## src/rtl/gf_div.sv

```systemverilog
// Sequential GF(2^8) inverter/divider over x^8+x^4+x^3+x^2+1: computes b^254 by
// square-and-multiply, then optionally multiplies by a to form a/b.
package gf_mult_pkg;
  typedef enum logic {
    IDLE    = 1'b0,
    PENDING = 1'b1
  } status_e;
endpackage

module gf_div (
  input  logic                  clk_i,
  input  logic                  rst_ni,
  input  logic                  trigger_i,
  input  logic [7:0]            op_a_i,
  input  logic [7:0]            op_b_i,
  input  logic                  op_select_i,
  output logic [7:0]            result_o,
  output logic                  done_o,
  output logic                  div_by_zero_o,
  output gf_mult_pkg::status_e  status_o
);

  localparam int         IO_WIDTH = 8;
  localparam logic [7:0] PP_CHAR  = 8'd29;

  typedef enum logic [1:0] {
    ST_IDLE,
    ST_CALC,
    ST_MULA,
    ST_DONE
  } state_e;

  // Carry-less product followed by top-down reduction of bits 14..8.
  function automatic logic [IO_WIDTH-1:0] gf_mul(input logic [IO_WIDTH-1:0] a,
                                                 input logic [IO_WIDTH-1:0] b);
    logic [2*IO_WIDTH-2:0] p;
    p = '0;
    for (int i = 0; i < IO_WIDTH; i++) begin
      if (b[i]) p = p ^ ((2*IO_WIDTH-1)'(a) << i);
    end
    for (int k = 2*IO_WIDTH-2; k >= IO_WIDTH; k--) begin
      if (p[k]) begin
        p[k] = 1'b0;
        p    = p ^ ((2*IO_WIDTH-1)'(PP_CHAR) << (k - IO_WIDTH));
      end
    end
    return p[IO_WIDTH-1:0];
  endfunction

  state_e              state_q, state_d;
  logic [IO_WIDTH-1:0] x_ff, r_ff, a_ff;
  logic [2:0]          cnt;
  logic                sel_ff, zero_ff;

  logic [IO_WIDTH-1:0] x_sq, mul_op, r_mul;

  // The r-side multiplier is shared: it takes x^2 in CALC and the dividend in MULA.
  assign x_sq   = gf_mul(x_ff, x_ff);
  assign mul_op = (state_q == ST_MULA) ? a_ff : x_sq;
  assign r_mul  = gf_mul(r_ff, mul_op);

  // NOTE: every output of this block gets a default first so no latch is inferred.
  always_comb begin
    state_d  = state_q;
    status_o = (state_q == ST_IDLE) ? gf_mult_pkg::IDLE : gf_mult_pkg::PENDING;
    case (state_q)
      ST_IDLE: if (trigger_i) state_d = ST_CALC;
      ST_CALC: if (cnt == 3'd6) state_d = sel_ff ? ST_MULA : ST_DONE;
      ST_MULA: state_d = ST_DONE;
      ST_DONE: state_d = ST_IDLE;
      default: state_d = ST_IDLE;
    endcase
  end

  // NOTE: state is updated with non-blocking assignments so every flop samples pre-edge values.
  always_ff @(posedge clk_i or negedge rst_ni) begin
    if (!rst_ni) begin
      state_q       <= ST_IDLE;
      x_ff          <= '0;
      r_ff          <= '0;
      a_ff          <= '0;
      cnt           <= '0;
      sel_ff        <= 1'b0;
      zero_ff       <= 1'b0;
      result_o      <= '0;
      done_o        <= 1'b0;
      div_by_zero_o <= 1'b0;
    end else begin
      state_q <= state_d;
      done_o  <= 1'b0;
      case (state_q)
        ST_IDLE: begin
          if (trigger_i) begin
            a_ff    <= op_a_i;
            x_ff    <= op_b_i;
            sel_ff  <= op_select_i;
            zero_ff <= (op_b_i == 8'h00);
            r_ff    <= 8'h01;
            cnt     <= '0;
          end
        end
        ST_CALC: begin
          x_ff <= x_sq;
          r_ff <= r_mul;
          cnt  <= cnt + 3'd1;
        end
        ST_MULA: r_ff <= r_mul;
        default: ;
      endcase
      // Outputs load on entry to DONE so done_o and result_o are valid in the DONE cycle.
      if (state_d == ST_DONE) begin
        done_o        <= 1'b1;
        result_o      <= zero_ff ? 8'h00 : r_mul;
        div_by_zero_o <= zero_ff;
      end
    end
  end

endmodule
```

## config.mk

```make
export PLATFORM = asap7
export DESIGN_NAME = gf_div
export DESIGN_NICKNAME = d
export VERILOG_FILES = /design/src/rtl/gf_div.sv
export SDC_FILE = /design/constraint.sdc
export NUM_CORES = 1
export LEC_CHECK = 0
export BUFFER_PORTS_ARGS = -buffer_cell BUFx2_ASAP7_75t_R
export CAP_MARGIN = 20
export CORE_AREA = 1.5 1.5 11.3 11.5
export CORNER = TC
export DETAILED_ROUTE_END_ITERATION = 8
export DIE_AREA = 0 0 12.8 13
export GPL_ROUTABILITY_DRIVEN = 0
export GPL_TIMING_DRIVEN = 0
export PLACE_DENSITY_LB_ADDON = 0.2
export SLEW_MARGIN = 20
export SYNTH_ARGS = -nofsm -noshare
export SYNTH_HDL_FRONTEND = slang
export SYNTH_SLANG_ARGS = --single-unit
```

## constraint.sdc

```tcl
# times in ps, capacitances in fF
create_clock -name clk_i -period 420 [get_ports clk_i]
set_input_delay 84 -clock clk_i [delete_from_list [all_inputs] [get_ports clk_i]]
set_output_delay 84 -clock clk_i [all_outputs]
set_load 1 [all_outputs]
```

==> results of run 1 <==
-- through the flow --
| step | instances | hold WS (ps) | utilization [%] |
|---|---|---|---|
| finish | 554 | 35.9 | 65.6 |
| detailed placement | 511 | 57.3 | 60.6 |
| CTS | 547 | 34.2 | 64.8 |
| floorplan | 409 | 55.0 | - |
| global route | 554 | 31.5 | 65.6 |
| global placement | 511 | 56.9 | 60.6 |
-- worst max path at each step --
stage	end	slack, ps	cells after the start
after CTS	result_o[4]	-20	11
after global placement	r_ff[4]	-47	11
final	result_o[4]	-21	11
after global routing	r_ff[4]	-31	11
after detailed placement	r_ff[4]	-49	11
after floorplan	r_ff[4]	-16	11
-- flip-flops by register name, summed over array words and instances (netlist names) --
| register | flops |
|---|---|
| zero_ff | 1 |
| a_ff | 8 |
| cnt | 3 |
| sel_ff | 1 |
| done_o | 1 |
| result_o | 8 |
| div_by_zero_o | 1 |
| r_ff | 8 |
| state_q | 2 |
| x_ff | 8 |
-- cell type report --
| class | instances | area [µm²] |
|---|---|---|
| Inverter | 27 | 1.25 |
| Fill cell | 500 | 32.7 |
| Multi-Input combinational cell | 277 | 33.0 |
| Timing Repair Buffer | 64 | 5.69 |
| Sequential cell | 41 | 15.5 |
| Buffer | 24 | 2.08 |
| Clock inverter | 3 | 0.510 |
| Tap cell | 72 | 2.10 |
| Clock buffer | 5 | 0.365 |
| Tie cell | 41 | 1.79 |
-- layout by cell type, fill, tap and decap left out, types with 2 or more instances in the layout --
| cell | count |
|---|---|
| OA21x2_ASAP7_75t_R | 15 |
| OA22x2_ASAP7_75t_R | 4 |
| AND4x1_ASAP7_75t_R | 4 |
| DFFASRHQNx1_ASAP7_75t_R | 41 |
| XNOR2x1_ASAP7_75t_R | 10 |
| AO21x1_ASAP7_75t_R | 16 |
| AOI21x1_ASAP7_75t_R | 4 |
| OAI21x1_ASAP7_75t_R | 4 |
| AND3x1_ASAP7_75t_R | 6 |
| NAND2x1_ASAP7_75t_R | 11 |
| BUFx6f_ASAP7_75t_R | 13 |
| NOR2x1_ASAP7_75t_R | 48 |
| OA211x2_ASAP7_75t_R | 4 |
| BUFx2_ASAP7_75t_R | 52 |
| NOR3x1_ASAP7_75t_R | 4 |
| OR5x1_ASAP7_75t_R | 2 |
| INVx1_ASAP7_75t_R | 24 |
| OR2x2_ASAP7_75t_R | 6 |
| AO221x1_ASAP7_75t_R | 2 |
| XOR2x2_ASAP7_75t_R | 12 |
| OR4x1_ASAP7_75t_R | 6 |
| TIEHIx1_ASAP7_75t_R | 41 |
| XNOR2x2_ASAP7_75t_R | 57 |
| BUFx3_ASAP7_75t_R | 28 |
| OR3x1_ASAP7_75t_R | 39 |
| AND2x2_ASAP7_75t_R | 3 |
| AND3x2_ASAP7_75t_R | 2 |
| INVx4_ASAP7_75t_R | 2 |
| INVx2_ASAP7_75t_R | 2 |
| OAI22x1_ASAP7_75t_R | 12 |
| AND3x4_ASAP7_75t_R | 2 |
-- layer usage --
metal / GRT usage [%] / wire length (µm) / vias up
M7: 0 / 0 / -
M6: 0 / 0 / 0
M5: 1.49 / 18 / 0
M4: 2.00 / 80 / 19
M3: 16.0 / 512 / 164
M2: 15.7 / 357 / 1965
M1: - / - / 1394
-- kinds of logic (layout without fill, tap and decap cells) --
family / Yosys count / after routing / share of synthesized area [%]
flops: 41 / 41 / 30.2
compound gates: 64 / 64 / 14.7
xor+xnor: 79 / 79 / 24.9
simple gates: 133 / 134 / 23.8
buf+inv: 51 / 123 / 6.26
other cells: 1 / 41 / 0.0850
-- Yosys cell counts --
cell                      n
AND2x2_ASAP7_75t_R        3
AND3x1_ASAP7_75t_R        7
AND3x2_ASAP7_75t_R        2
AND4x1_ASAP7_75t_R        4
AO21x1_ASAP7_75t_R       16
AO221x1_ASAP7_75t_R       2
AO31x2_ASAP7_75t_R        1
AOI211x1_ASAP7_75t_R      1
AOI21x1_ASAP7_75t_R       4
BUFx2_ASAP7_75t_R        18
BUFx3_ASAP7_75t_R         3
BUFx4f_ASAP7_75t_R        1
BUFx6f_ASAP7_75t_R        2
DFFASRHQNx1_ASAP7_75t_R  41
INVx1_ASAP7_75t_R        25
INVx2_ASAP7_75t_R         1
INVx4_ASAP7_75t_R         1
NAND2x1_ASAP7_75t_R      11
NAND3x1_ASAP7_75t_R       1
NOR2x1_ASAP7_75t_R       48
NOR3x1_ASAP7_75t_R        4
OA211x2_ASAP7_75t_R       4
OA21x2_ASAP7_75t_R       15
OA22x2_ASAP7_75t_R        4
OA31x2_ASAP7_75t_R        1
OAI21x1_ASAP7_75t_R       4
OAI22x1_ASAP7_75t_R      12
OR2x2_ASAP7_75t_R         6
OR3x1_ASAP7_75t_R        39
OR4x1_ASAP7_75t_R         6
OR5x1_ASAP7_75t_R         2
TIEHIx1_ASAP7_75t_R       1
XNOR2x1_ASAP7_75t_R      10
XNOR2x2_ASAP7_75t_R      57
XOR2x2_ASAP7_75t_R       12
-- worst max-delay path, cell delays in order, from the launching register on --
cell	delay, ps
DFFASRHQNx1_ASAP7_75t_R	85
INVx2_ASAP7_75t_R	21
BUFx6f_ASAP7_75t_R	25
AND3x4_ASAP7_75t_R	27
OR3x1_ASAP7_75t_R	32
XOR2x2_ASAP7_75t_R	35
XNOR2x2_ASAP7_75t_R	35
XNOR2x2_ASAP7_75t_R	29
XNOR2x2_ASAP7_75t_R	40
XOR2x2_ASAP7_75t_R	47
AND4x1_ASAP7_75t_R	34
OR3x1_ASAP7_75t_R	16
-- repair_timing --
action	4_1_cts	5_1_grt
hold endpoints to repair	0	0
setup buffers	27	7
endpoints found under the setup margin	16	16
gates resized for setup	12	1
pin swaps	22	15
gates cloned	1	0
==> results.md, run 1 <==
- The origin of the worst setup path is state_q[1].
- Setup total negative slack on the finished layout was measured at -174 ps.
- Across all register-to-register paths, the minimum setup slack is -21 ps.
- The finished cells cover 62.3 µm².
- The floorplan has 36 rows.
- The number of antenna-violating nets in the routed design is 0.
- The detailed-route DRC error count is 0.
- The ratio of cells with drive above 1 in the final layout is 42.7%.
- The worst setup path is captured at a flip-flop.
- DFFASRHQNx1_ASAP7_75t_R takes more of the synthesized area than any other cell.
- Summing all placed instances gives a cell area of 57.6 µm².
- Clock-pin slew was measured on the worst setup and hold paths at 47 ps.
- The worst path uses 105% of the clock period.
- For this run the aggregate overflow at the end of global routing stands at 0.
- The endpoint of the worst hold-timing path is sel_ff.
- The kind of critical path is flip-flop to flip-flop.
- The clock tree from TritonCTS is done.
- The number of global-route vias before repair came to 3337.
- The iteration-0 DRC count of the detailed router is 80.
- Dividing the detail-routed via count by the number of cells gives 6.39.
- The final setup violation count is 13.
- The first global-routing pass estimated 1590 µm of wire.
- Sequential cells were found to cover 30.2% of the synthesized design area.
- The required arrival time at the worst endpoint is 465 ps.
- In this run the deepest clock path goes through 2 buffers.
- The type of the tightest min-delay check is input pin to flip-flop.
- Setup repair after global routing could not meet its margin everywhere.
- After legalization and detailed placement, the total HPWL measured 721 µm.
- Headroom to the max-slew limit came out at 43.9%.
- The data arrival time at the worst-slack endpoint is 487 ps.
- Once routing completed, OpenROAD measured the worst setup slack at -21.5 ps.
- The later-pin clock latency in the skew report is 59 ps.
- Each instance of the synthesized netlist takes up on average 0.139 µm².
- The detailed router placed 3542 vias in this run.
- The die is 13 µm tall.
- The max-slew violation total from the final report came to 0.
- Compared with the post-synthesis result, the final layout area differs by 21.1%.
- The worst register-to-register path begins at state_q[1].
- Subtracting the final worst setup slack from the clock period gives 441 ps.
- The maximum number of pins on one net before global-route repair is 42.
- The antenna diode instance count is 0.
- Pin placement for this block handled 31 I/O pins.
- The beginning of the worst hold path is op_select_i.
- After clock tree synthesis, the flow added hold-fix buffers numbering 0.
- Buffers inserted during clock tree synthesis total 5.
- The count of H-tree levels built during CTS is 2.
- The clock skew after layout is 6.33 ps.
- At the placement stage, the worst setup path has a slack of -48.5 ps.
- The share of synthesized area in the top cell type comes to 30.2%.
- The checks that failed: negative setup slack.
- The count of state elements after synthesis is 41.
- Counting distinct cell types in the post-synthesis netlist gives 35.
- At the end of the flow, the number of nets in the layout was 501.
- For the worst flop-to-flop path, the logic depth is 11.
- The count of port buffers added during placement is 30.
- In this run the worst path has a maximum fanout of 7.
- The root buffer cell chosen for the clock tree is BUFx2_ASAP7_75t_R.
- Max-cap violations in this run came to 0.
- The synthesized cell area is 51.4 µm².
- The startpoint type of the worst setup path is a flip-flop.
- The routed design has 969 µm of wire.
- The area of the die is 166 µm².
- For this configuration, the core starts out at a cell density of 54.1%.
- The cell count after synthesis is 369.
- Clock tree synthesis found a total of 41 sinks.
- The worst hold path was traced through 2 stages.
- The detailed-routing iteration count for the pre-antenna-repair pass is 4.
- The flow ran to the end, but the final reports show violations.
- The final number of hold-violating endpoints is 0.
- For this run, the number of Yosys warnings is 1.
- The combined global-route utilization of all metal layers is 7.30%.
- The average wire length per cell after detail routing is 1.75 µm.
- In this run the critical register-to-register path is captured at result_o[4].
- From left edge to right edge, the die measures 12.8 µm.
- At the pin with the least slew margin, the transition time is 179 ps.
- Timing would allow up to 2270 MHz.
- In this run the standard cell core region covers 95.0 µm².
- After synthesis, the cell types taking the most area are DFFASRHQNx1_ASAP7_75t_R (30%), XNOR2x2_ASAP7_75t_R (18%), NOR2x1_ASAP7_75t_R (8.2%).
Power of run 1 is not shown: default switching activity piles up to over one toggle a cycle in this logic, so the estimate is an artifact.
==> run 2, diff against run 1 <==
--- a/config.mk
+++ b/config.mk
@@ -7,13 +7,14 @@
 export LEC_CHECK = 0
 export BUFFER_PORTS_ARGS = -buffer_cell BUFx2_ASAP7_75t_R
 export CAP_MARGIN = 20
-export CORE_AREA = 1.5 1.5 11.3 11.5
+export CORE_AREA = 1.5 1.5 11.2 11.4
 export CORNER = TC
+export CTS_BUF_LIST = BUFx4_ASAP7_75t_R
 export DETAILED_ROUTE_END_ITERATION = 8
-export DIE_AREA = 0 0 12.8 13
+export DIE_AREA = 0 0 12.7 12.9
 export GPL_ROUTABILITY_DRIVEN = 0
 export GPL_TIMING_DRIVEN = 0
-export PLACE_DENSITY_LB_ADDON = 0.2
+export PLACE_DENSITY_LB_ADDON = 0.1
 export SLEW_MARGIN = 20
 export SYNTH_ARGS = -nofsm -noshare
 export SYNTH_HDL_FRONTEND = slang
==> run 2 against run 1 <==
The flow still finishes with violations (negative setup slack); utilization is 0.074 points lower; sequential share of layout area is 0.31 points higher; global-route usage is 0.075 points lower; design area is 1.2% lower; hold slack better by 7.0 ps; first-iteration DRC count is 33% lower; register-to-register slack worse by 3 ps; clock skew is 2.5 ps lower; non-clock buffer count is 5 lower; setup slack worse by 3.5 ps; via count is 2.3% lower; largest cell class unchanged.
==> results.md, run 2 (synthesis results as in run 1) <==
- The maximum number of pins on one net before global-route repair is 42 (unchanged).
- The final number of hold-violating endpoints came to 0 (unchanged).
- In this design, the largest share of critical-path delay is due to XOR/XNOR gates.
- The average wire length per cell after detail routing is 1.75 µm (+0.16%).
- The kind of critical path is flip-flop to flip-flop.
- The effective utilization at floorplan is 54.7% (+0.60 points).
- The number of antenna-violating nets in the routed design came to 0 (unchanged).
- The number of nets in the layout came to 495 (-1.2%).
- The final cell area excluding filler cells is 61.5 µm² (-1.2%).
- The detailed-route DRC error count was 0 (unchanged).
- The core area is 94.0 µm² (-1.1%).
- The hold buffer count at cts came to 0 (unchanged).
- In this run the worst hold path is classified as input pin to flip-flop.
- The setup TNS was -214 ps (-39.6 ps).
- The clock transition at the registers of the reported paths is 27 ps (-20 ps).
- The required arrival time at the worst endpoint is 462 ps (-3 ps).
- The height of the die was 12.9 µm (-0.77%).
- The number of placement rows came to 36 (unchanged).
- The routed wire length came to 960 µm (-0.93%).
- The maximum clock rate is 2250 MHz (-0.78%).
- The clock tree from TritonCTS is done.
- In the layout the commonest cells are XNOR2x2_ASAP7_75t_R (57), NOR2x1_ASAP7_75t_R (48), BUFx2_ASAP7_75t_R (47), DFFASRHQNx1_ASAP7_75t_R (41), TIEHIx1_ASAP7_75t_R (41).
- STA classifies the critical path endpoint as a flip-flop.
- The ratio of cells with drive above 1 in the final layout is 42.0% (-0.72 points).
- The flow ran to the end, but the final reports show violations.
- The post-route minimum period was 445 ps (+3.47 ps).
- The iteration-0 DRC count of the detailed router came to 54 (-33%).
- The buffer depth of the longest clock path is 2 (unchanged).
- The post-route worst setup slack came to -24.9 ps (-3.47 ps).
- The total buffers and inverters traversed by the critical path is 3 (+1).
- The detailed-routing iteration count for the pre-antenna-repair pass came to 4 (unchanged).
- The startpoint type of the worst setup path is a flip-flop.
- The data arrival time at the worst-slack endpoint came to 487 ps (about the same).
- The count of H-tree levels built during CTS is 2 (unchanged).
- The worst hold slack across all endpoints is 42.9 ps (+7.01 ps).
- In this design, the critical path's most frequently occurring cell is XNOR2x2_ASAP7_75t_R.
- The routed via count divided by cell count is 6.31 (-1.3%).
- The final cell utilization of the core came to 65.5% (-0.074 points).
- The clock skew after layout came to 3.80 ps (-2.54 ps).
- The critical-path maximum fanout came to 8 (+1).
- The instance area at placement is 57.6 µm² (unchanged).
- The max-slew violation total from the final report is 0 (unchanged).
- Traced cell by cell, the critical path runs through INVx2, BUFx6f, AOI21x1, BUFx3, OR3x1, XNOR2x2, XNOR2x2, XNOR2x2, XNOR2x2, XNOR2x1, AND4x1, OR3x1.
- The combined global-route utilization of all metal layers came to 7.23% (-0.075 points).
- The via count was 3459 (-2.3%).
- The layout overhead on the synthesized area is 19.6%.
- The first-pass GRT wire length is 1570 µm (-1.3%).
- The antenna diode instance count is 0 (unchanged).
- The final period utilization is 106% (+0.83 points).
- The count of port buffers added during placement was 30 (unchanged).
- The final reports fail on negative setup slack.
- The number of maximum-capacitance constraint violations is 0 (unchanged).
- The maximum cell stage delay along the critical path is 83 ps (-2 ps).
- The number of global-route vias before repair is 3260 (-2.3%).
- The number of I/O pins was 31 (unchanged).
- The number of sinks driven by the clock tree came to 41 (unchanged).
- For this design, the slowest cell found on the critical path is DFFASRHQNx1_ASAP7_75t_R.
- The cell sitting at the root of the clock tree is a BUFx4_ASAP7_75t_R.
- The actual transition at the worst max-transition pin is 180 ps (+0.625 ps).
- The TritonCTS buffer count is 5 (unchanged).
- The most common cell after layout, fill and taps aside is XNOR2x2_ASAP7_75t_R.
- The half-perimeter wire length after placement came to 723 µm (+0.36%).
- The final setup violation count is 14 (+1).
- The worst max-slew margin expressed relative to the limit is 43.7% (-0.20 points).
- Setup repair after global routing could not meet its margin everywhere.
- The remaining global-route overflow came to 0 (unchanged).
- The area of the die was 164 µm² (-1.5%).
- The later-pin clock latency in the skew report is 58 ps (about the same).
- The width of the chip was 12.7 µm (-0.78%).
## run 2: changes by cell type in the layout (fill, tap and decap cells not counted)
cell                      change
INVx5_ASAP7_75t_R             -1
BUFx2_ASAP7_75t_R             -5
AND3x2_ASAP7_75t_R            -1
BUFx3_ASAP7_75t_R             -2
INVx6_ASAP7_75t_R             +2
BUFx4_ASAP7_75t_R             +5
CKINVDCx5p33_ASAP7_75t_R      -1
BUFx6f_ASAP7_75t_R            -3
## run 2: worst register-to-register path: stages, from the launching register on
cell,delay (ps)
DFFASRHQNx1_ASAP7_75t_R,83
INVx2_ASAP7_75t_R,25
BUFx6f_ASAP7_75t_R,25
AOI21x1_ASAP7_75t_R,25
BUFx3_ASAP7_75t_R,31
OR3x1_ASAP7_75t_R,31
XNOR2x2_ASAP7_75t_R,30
XNOR2x2_ASAP7_75t_R,35
XNOR2x2_ASAP7_75t_R,29
XNOR2x2_ASAP7_75t_R,36
XNOR2x1_ASAP7_75t_R,26
AND4x1_ASAP7_75t_R,38
OR3x1_ASAP7_75t_R,17
## run 2: cell type report
type | count | area [µm²]
multi-input cells | 276 | 32.8
repair buffers | 59 | 5.13
well taps | 72 | 2.10
clock buffers | 5 | 0.510
clock inverters | 3 | 0.321
plain buffers | 24 | 2.03
inverters | 27 | 1.25
tie cells | 41 | 1.79
flip-flops and latches | 41 | 15.5
fillers | 529 | 32.4
## run 2: metrics by stage
stage               setup WS (ps)  std cells
finish                      -24.9        548
global placement            -50.6        511
floorplan                   -16.1        409
global route                -33.4        548
detailed placement          -56.3        511
CTS                         -22.1        536
## run 2: worst paths after layout
path / cells after the start / start / slack [ps] / to
min: 2 / op_a_i[7] / 43 / a_ff[7]
min in group asynchronous: 1 / rst_ni / 52 / div_by_zero_o
min reg2reg: 1 / result_o[0] / 56 / result_o[0]
max reg2reg: 12 / state_q[1] / -25 / result_o[3]
max: 12 / state_q[1] / -25 / result_o[3]
max in group asynchronous: 1 / rst_ni / 325 / a_ff[7]
## run 2: repair_timing
| action | CTS | global route |
|---|---|---|
| setup buffers | 17 | 12 |
| setup endpoints to repair | 16 | 16 |
| resized for setup | 4 | 7 |
| pin swaps | 26 | 16 |
| cloned | 0 | 0 |
## run 2: routing by layer
metal / vias up / GRT usage [%] / part of all wire (%) / routed length, µm
M1: 1380 / - / - / -
M4: 20 / 1.72 / 6.1 / 59
M3: 135 / 16.5 / 54 / 514
M5: 0 / 1.25 / 1.7 / 16
M6: 0 / 0 / 0 / 0
M2: 1924 / 15.2 / 38 / 369
M7: - / 0 / 0 / 0
Power of run 2 is left out for the same reason.
==> run 3, diff against run 2 <==
==> constraint.sdc (replaced) <==
# times in ps, capacitances in fF
create_clock -name clk_i -period 420 [get_ports clk_i]
set_input_delay 0 -clock clk_i [delete_from_list [all_inputs] [get_ports clk_i]]
set_output_delay 0 -clock clk_i [all_outputs]
set_load 1 [all_outputs]
==> run 3 against run 2 <==
The flow finishes with violations (negative hold slack, negative setup slack); via count grew 7.2%; routed wire length grew 5.1%; design area grew 5.8%; fmax is essentially flat; critical path depth is the same; non-clock buffer count grew 49; setup slack gained 0.24 ps; sequential cell count is the same; register-to-register slack is essentially flat; cell count grew 8.9%; highest routed layer unchanged.
==> results.md, run 3 (synthesis results as in run 1) <==
- The flow ran to the end, but the final reports show violations.
- The final reports fail on negative hold slack, negative setup slack.
- The average wire length per cell after detail routing is 1.69 µm (-3.5%).
- The height of the die is 12.9 µm (unchanged).
- The first-pass GRT wire length is 1650 µm (+4.6%).
- The width of the chip is 12.7 µm (unchanged).
- The buffer cell driving the clock tree root is BUFx4_ASAP7_75t_R.
- For this design, the slowest cell found on the critical path is DFFASRHQNx1_ASAP7_75t_R.
- The required arrival time at the worst endpoint came to 462 ps (about the same).
- The maximum cell stage delay along the critical path came to 83 ps (about the same).
- The effective utilization at floorplan is 54.7% (unchanged).
- In the layout the commonest cells are BUFx2_ASAP7_75t_R (96), XNOR2x2_ASAP7_75t_R (57), NOR2x1_ASAP7_75t_R (48), DFFASRHQNx1_ASAP7_75t_R (41), TIEHIx1_ASAP7_75t_R (41).
- The iteration-0 DRC count of the detailed router is 63 (+17%).
- The post-route non-filler standard cell count is 597 (+8.9%).
- The actual transition at the worst max-transition pin was 185 ps (+4.49 ps).
- The area used by sequential logic in the layout is 15.5 µm² (unchanged).
- The final cell utilization of the core is 69.3% (+3.8 points).
- The M3 routed wirelength was 559 µm (+8.8%).
- The post-route worst setup slack was -24.7 ps (+0.238 ps).
- The layout overhead on the synthesized area is 26.6%.
- The combined global-route utilization of all metal layers is 7.54% (+0.32 points).
- The detailed-routing iteration count for the pre-antenna-repair pass is 4 (unchanged).
- The number of global-route vias before repair is 3477 (+6.7%).
- The number of I/O pins is 31 (unchanged).
- The half-perimeter wire length after placement is 723 µm (unchanged).
- The data arrival time at the worst-slack endpoint came to 487 ps (about the same).
- The detailed-route DRC error count was 0 (unchanged).
- The count of port buffers added during placement is 30 (unchanged).
- The final period utilization was 106% (about the same).
- The post-route minimum period is 445 ps (-0.238 ps).
- The later-pin clock latency in the skew report was 58 ps (about the same).
- The routed wire length is 1010 µm (+5.1%).
- The count of fill cells added during filler insertion is 508 (-4.0%).
- Setup repair after global routing could not meet its margin everywhere.
- The critical-path maximum fanout is 8 (unchanged).
- The worst hold slack across all endpoints is -1.46 ps (-44.3 ps).
- The buffer depth of the longest clock path was 2 (unchanged).
- The count of H-tree levels built during CTS came to 2 (unchanged).
- The area of the die came to 164 µm² (unchanged).
- The clock transition at the registers of the reported paths came to 28 ps (about the same).
- The area occupied by multi-input gates is 32.8 µm² (unchanged).
- The worst hold path belongs to the class input pin to asynchronous set/reset pin.
- The ratio of cells with drive above 1 in the final layout is 47.4% (+5.4 points).
- The placed cell count is 511 (unchanged).
- The number of maximum-capacitance constraint violations is 0 (unchanged).
- The total buffers and inverters traversed by the critical path is 3 (unchanged).
- The TritonCTS buffer count is 5 (unchanged).
- The library cell used most frequently in the layout, excluding fill and tap cells, is BUFx2_ASAP7_75t_R.
- The number of placement rows is 36 (unchanged).
- The kind of critical path is flip-flop to flip-flop.
- The core area is 94.0 µm² (unchanged).
- The final number of hold-violating endpoints came to 1 (+1).
- The maximum number of pins on one net before global-route repair is 42 (unchanged).
- The final setup violation count came to 14 (unchanged).
- The routed wire length on M4 is 66 µm (+12%).
- The via count is 3707 (+7.2%).
- The max-slew violation total from the final report was 0 (unchanged).
- The number of antenna-violating nets in the routed design is 0 (unchanged).
- The gate family responsible for the most delay along the worst path is XOR/XNOR gates.
- The worst setup path is captured at a flip-flop.
- The worst setup path is launched from a flip-flop.
- The antenna diode instance count came to 0 (unchanged).
- The most common cell type on the critical path is XNOR2x2_ASAP7_75t_R.
- The final cell area excluding filler cells is 65.1 µm² (+5.8%).
- The routed length on M2 is 367 µm (-0.54%).
- The top metal layer carrying routed signals is M5.
- TritonCTS built the clock tree.
- The instance area at placement is 57.6 µm² (unchanged).
- The number of nets in the layout came to 544 (+9.9%).
- The routed via count divided by cell count is 6.21 (-1.6%).
- The maximum clock rate is 2250 MHz (about the same).
- The signal on the critical path passes through INVx2, BUFx6f, AOI21x1, BUFx3, OR3x1, XNOR2x2, XNOR2x2, XNOR2x2, XNOR2x2, XNOR2x1, AND4x1, OR3x1.
- The number of sinks driven by the clock tree is 41 (unchanged).
- The remaining global-route overflow was 0 (unchanged).
- The clock skew after layout is 3.70 ps (-0.0975 ps).
- The worst max-slew margin expressed relative to the limit is 42.3% (-1.4 points).
-- run 3: worst paths after layout --
| path | to | slack [ps] | cells past startpoint | from |
|---|---|---|---|---|
| worst max-delay path | result_o[3] | -25 | 12 | state_q[1] |
| worst min-delay path | div_by_zero_o | -1 | 3 | rst_ni |
| worst max register to register | result_o[3] | -25 | 12 | state_q[1] |
| worst min register to register | result_o[0] | 56 | 1 | result_o[0] |
| max in group asynchronous | a_ff[3] | 376 | 3 | rst_ni |
| min in group clk_i | cnt[1] | 0.9 | 4 | trigger_i |
-- run 3: final cells by class --
cell class / instances / area share, %
multi-input cells: 276 / 50.5
flip-flops and latches: 41 / 23.9
repair buffers: 108 / 13.4
well taps: 72 / 3.23
plain buffers: 24 / 3.11
tie cells: 41 / 2.75
inverters: 27 / 1.93
clock buffers: 5 / 0.784
clock inverters: 3 / 0.493
-- run 3: worst register-to-register path: stages (launching register included) --
cell	delay (ps)
DFFASRHQNx1_ASAP7_75t_R	83
INVx2_ASAP7_75t_R	25
BUFx6f_ASAP7_75t_R	25
AOI21x1_ASAP7_75t_R	24
BUFx3_ASAP7_75t_R	32
OR3x1_ASAP7_75t_R	31
XNOR2x2_ASAP7_75t_R	30
XNOR2x2_ASAP7_75t_R	35
XNOR2x2_ASAP7_75t_R	29
XNOR2x2_ASAP7_75t_R	36
XNOR2x1_ASAP7_75t_R	26
AND4x1_ASAP7_75t_R	38
OR3x1_ASAP7_75t_R	17
-- run 3: per-layer routing --
metal  track usage (%)  up-vias
M6                   0        0
M7                   0        -
M4                1.75       16
M1                   -     1477
M2                15.5     2066
M5                1.25        0
M3                17.6      148
-- run 3: repair_timing --
item	4_1_cts	5_1_grt
setup buffers	17	12
hold buffers	47	2
hold endpoints to repair	61	2
gates resized for setup	4	7
pin swaps	26	16
endpoints found under the setup margin	16	16
-- run 3: per-stage QoR --
step / TNS (ps) / setup WS [ps]
floorplan: -38.2 / -16.1
finish: -206 / -24.7
CTS: -169 / -22.1
global placement: -384 / -50.6
global route: -339 / -33.4
detailed placement: -434 / -56.3
Power of run 3 is left out for the same reason.
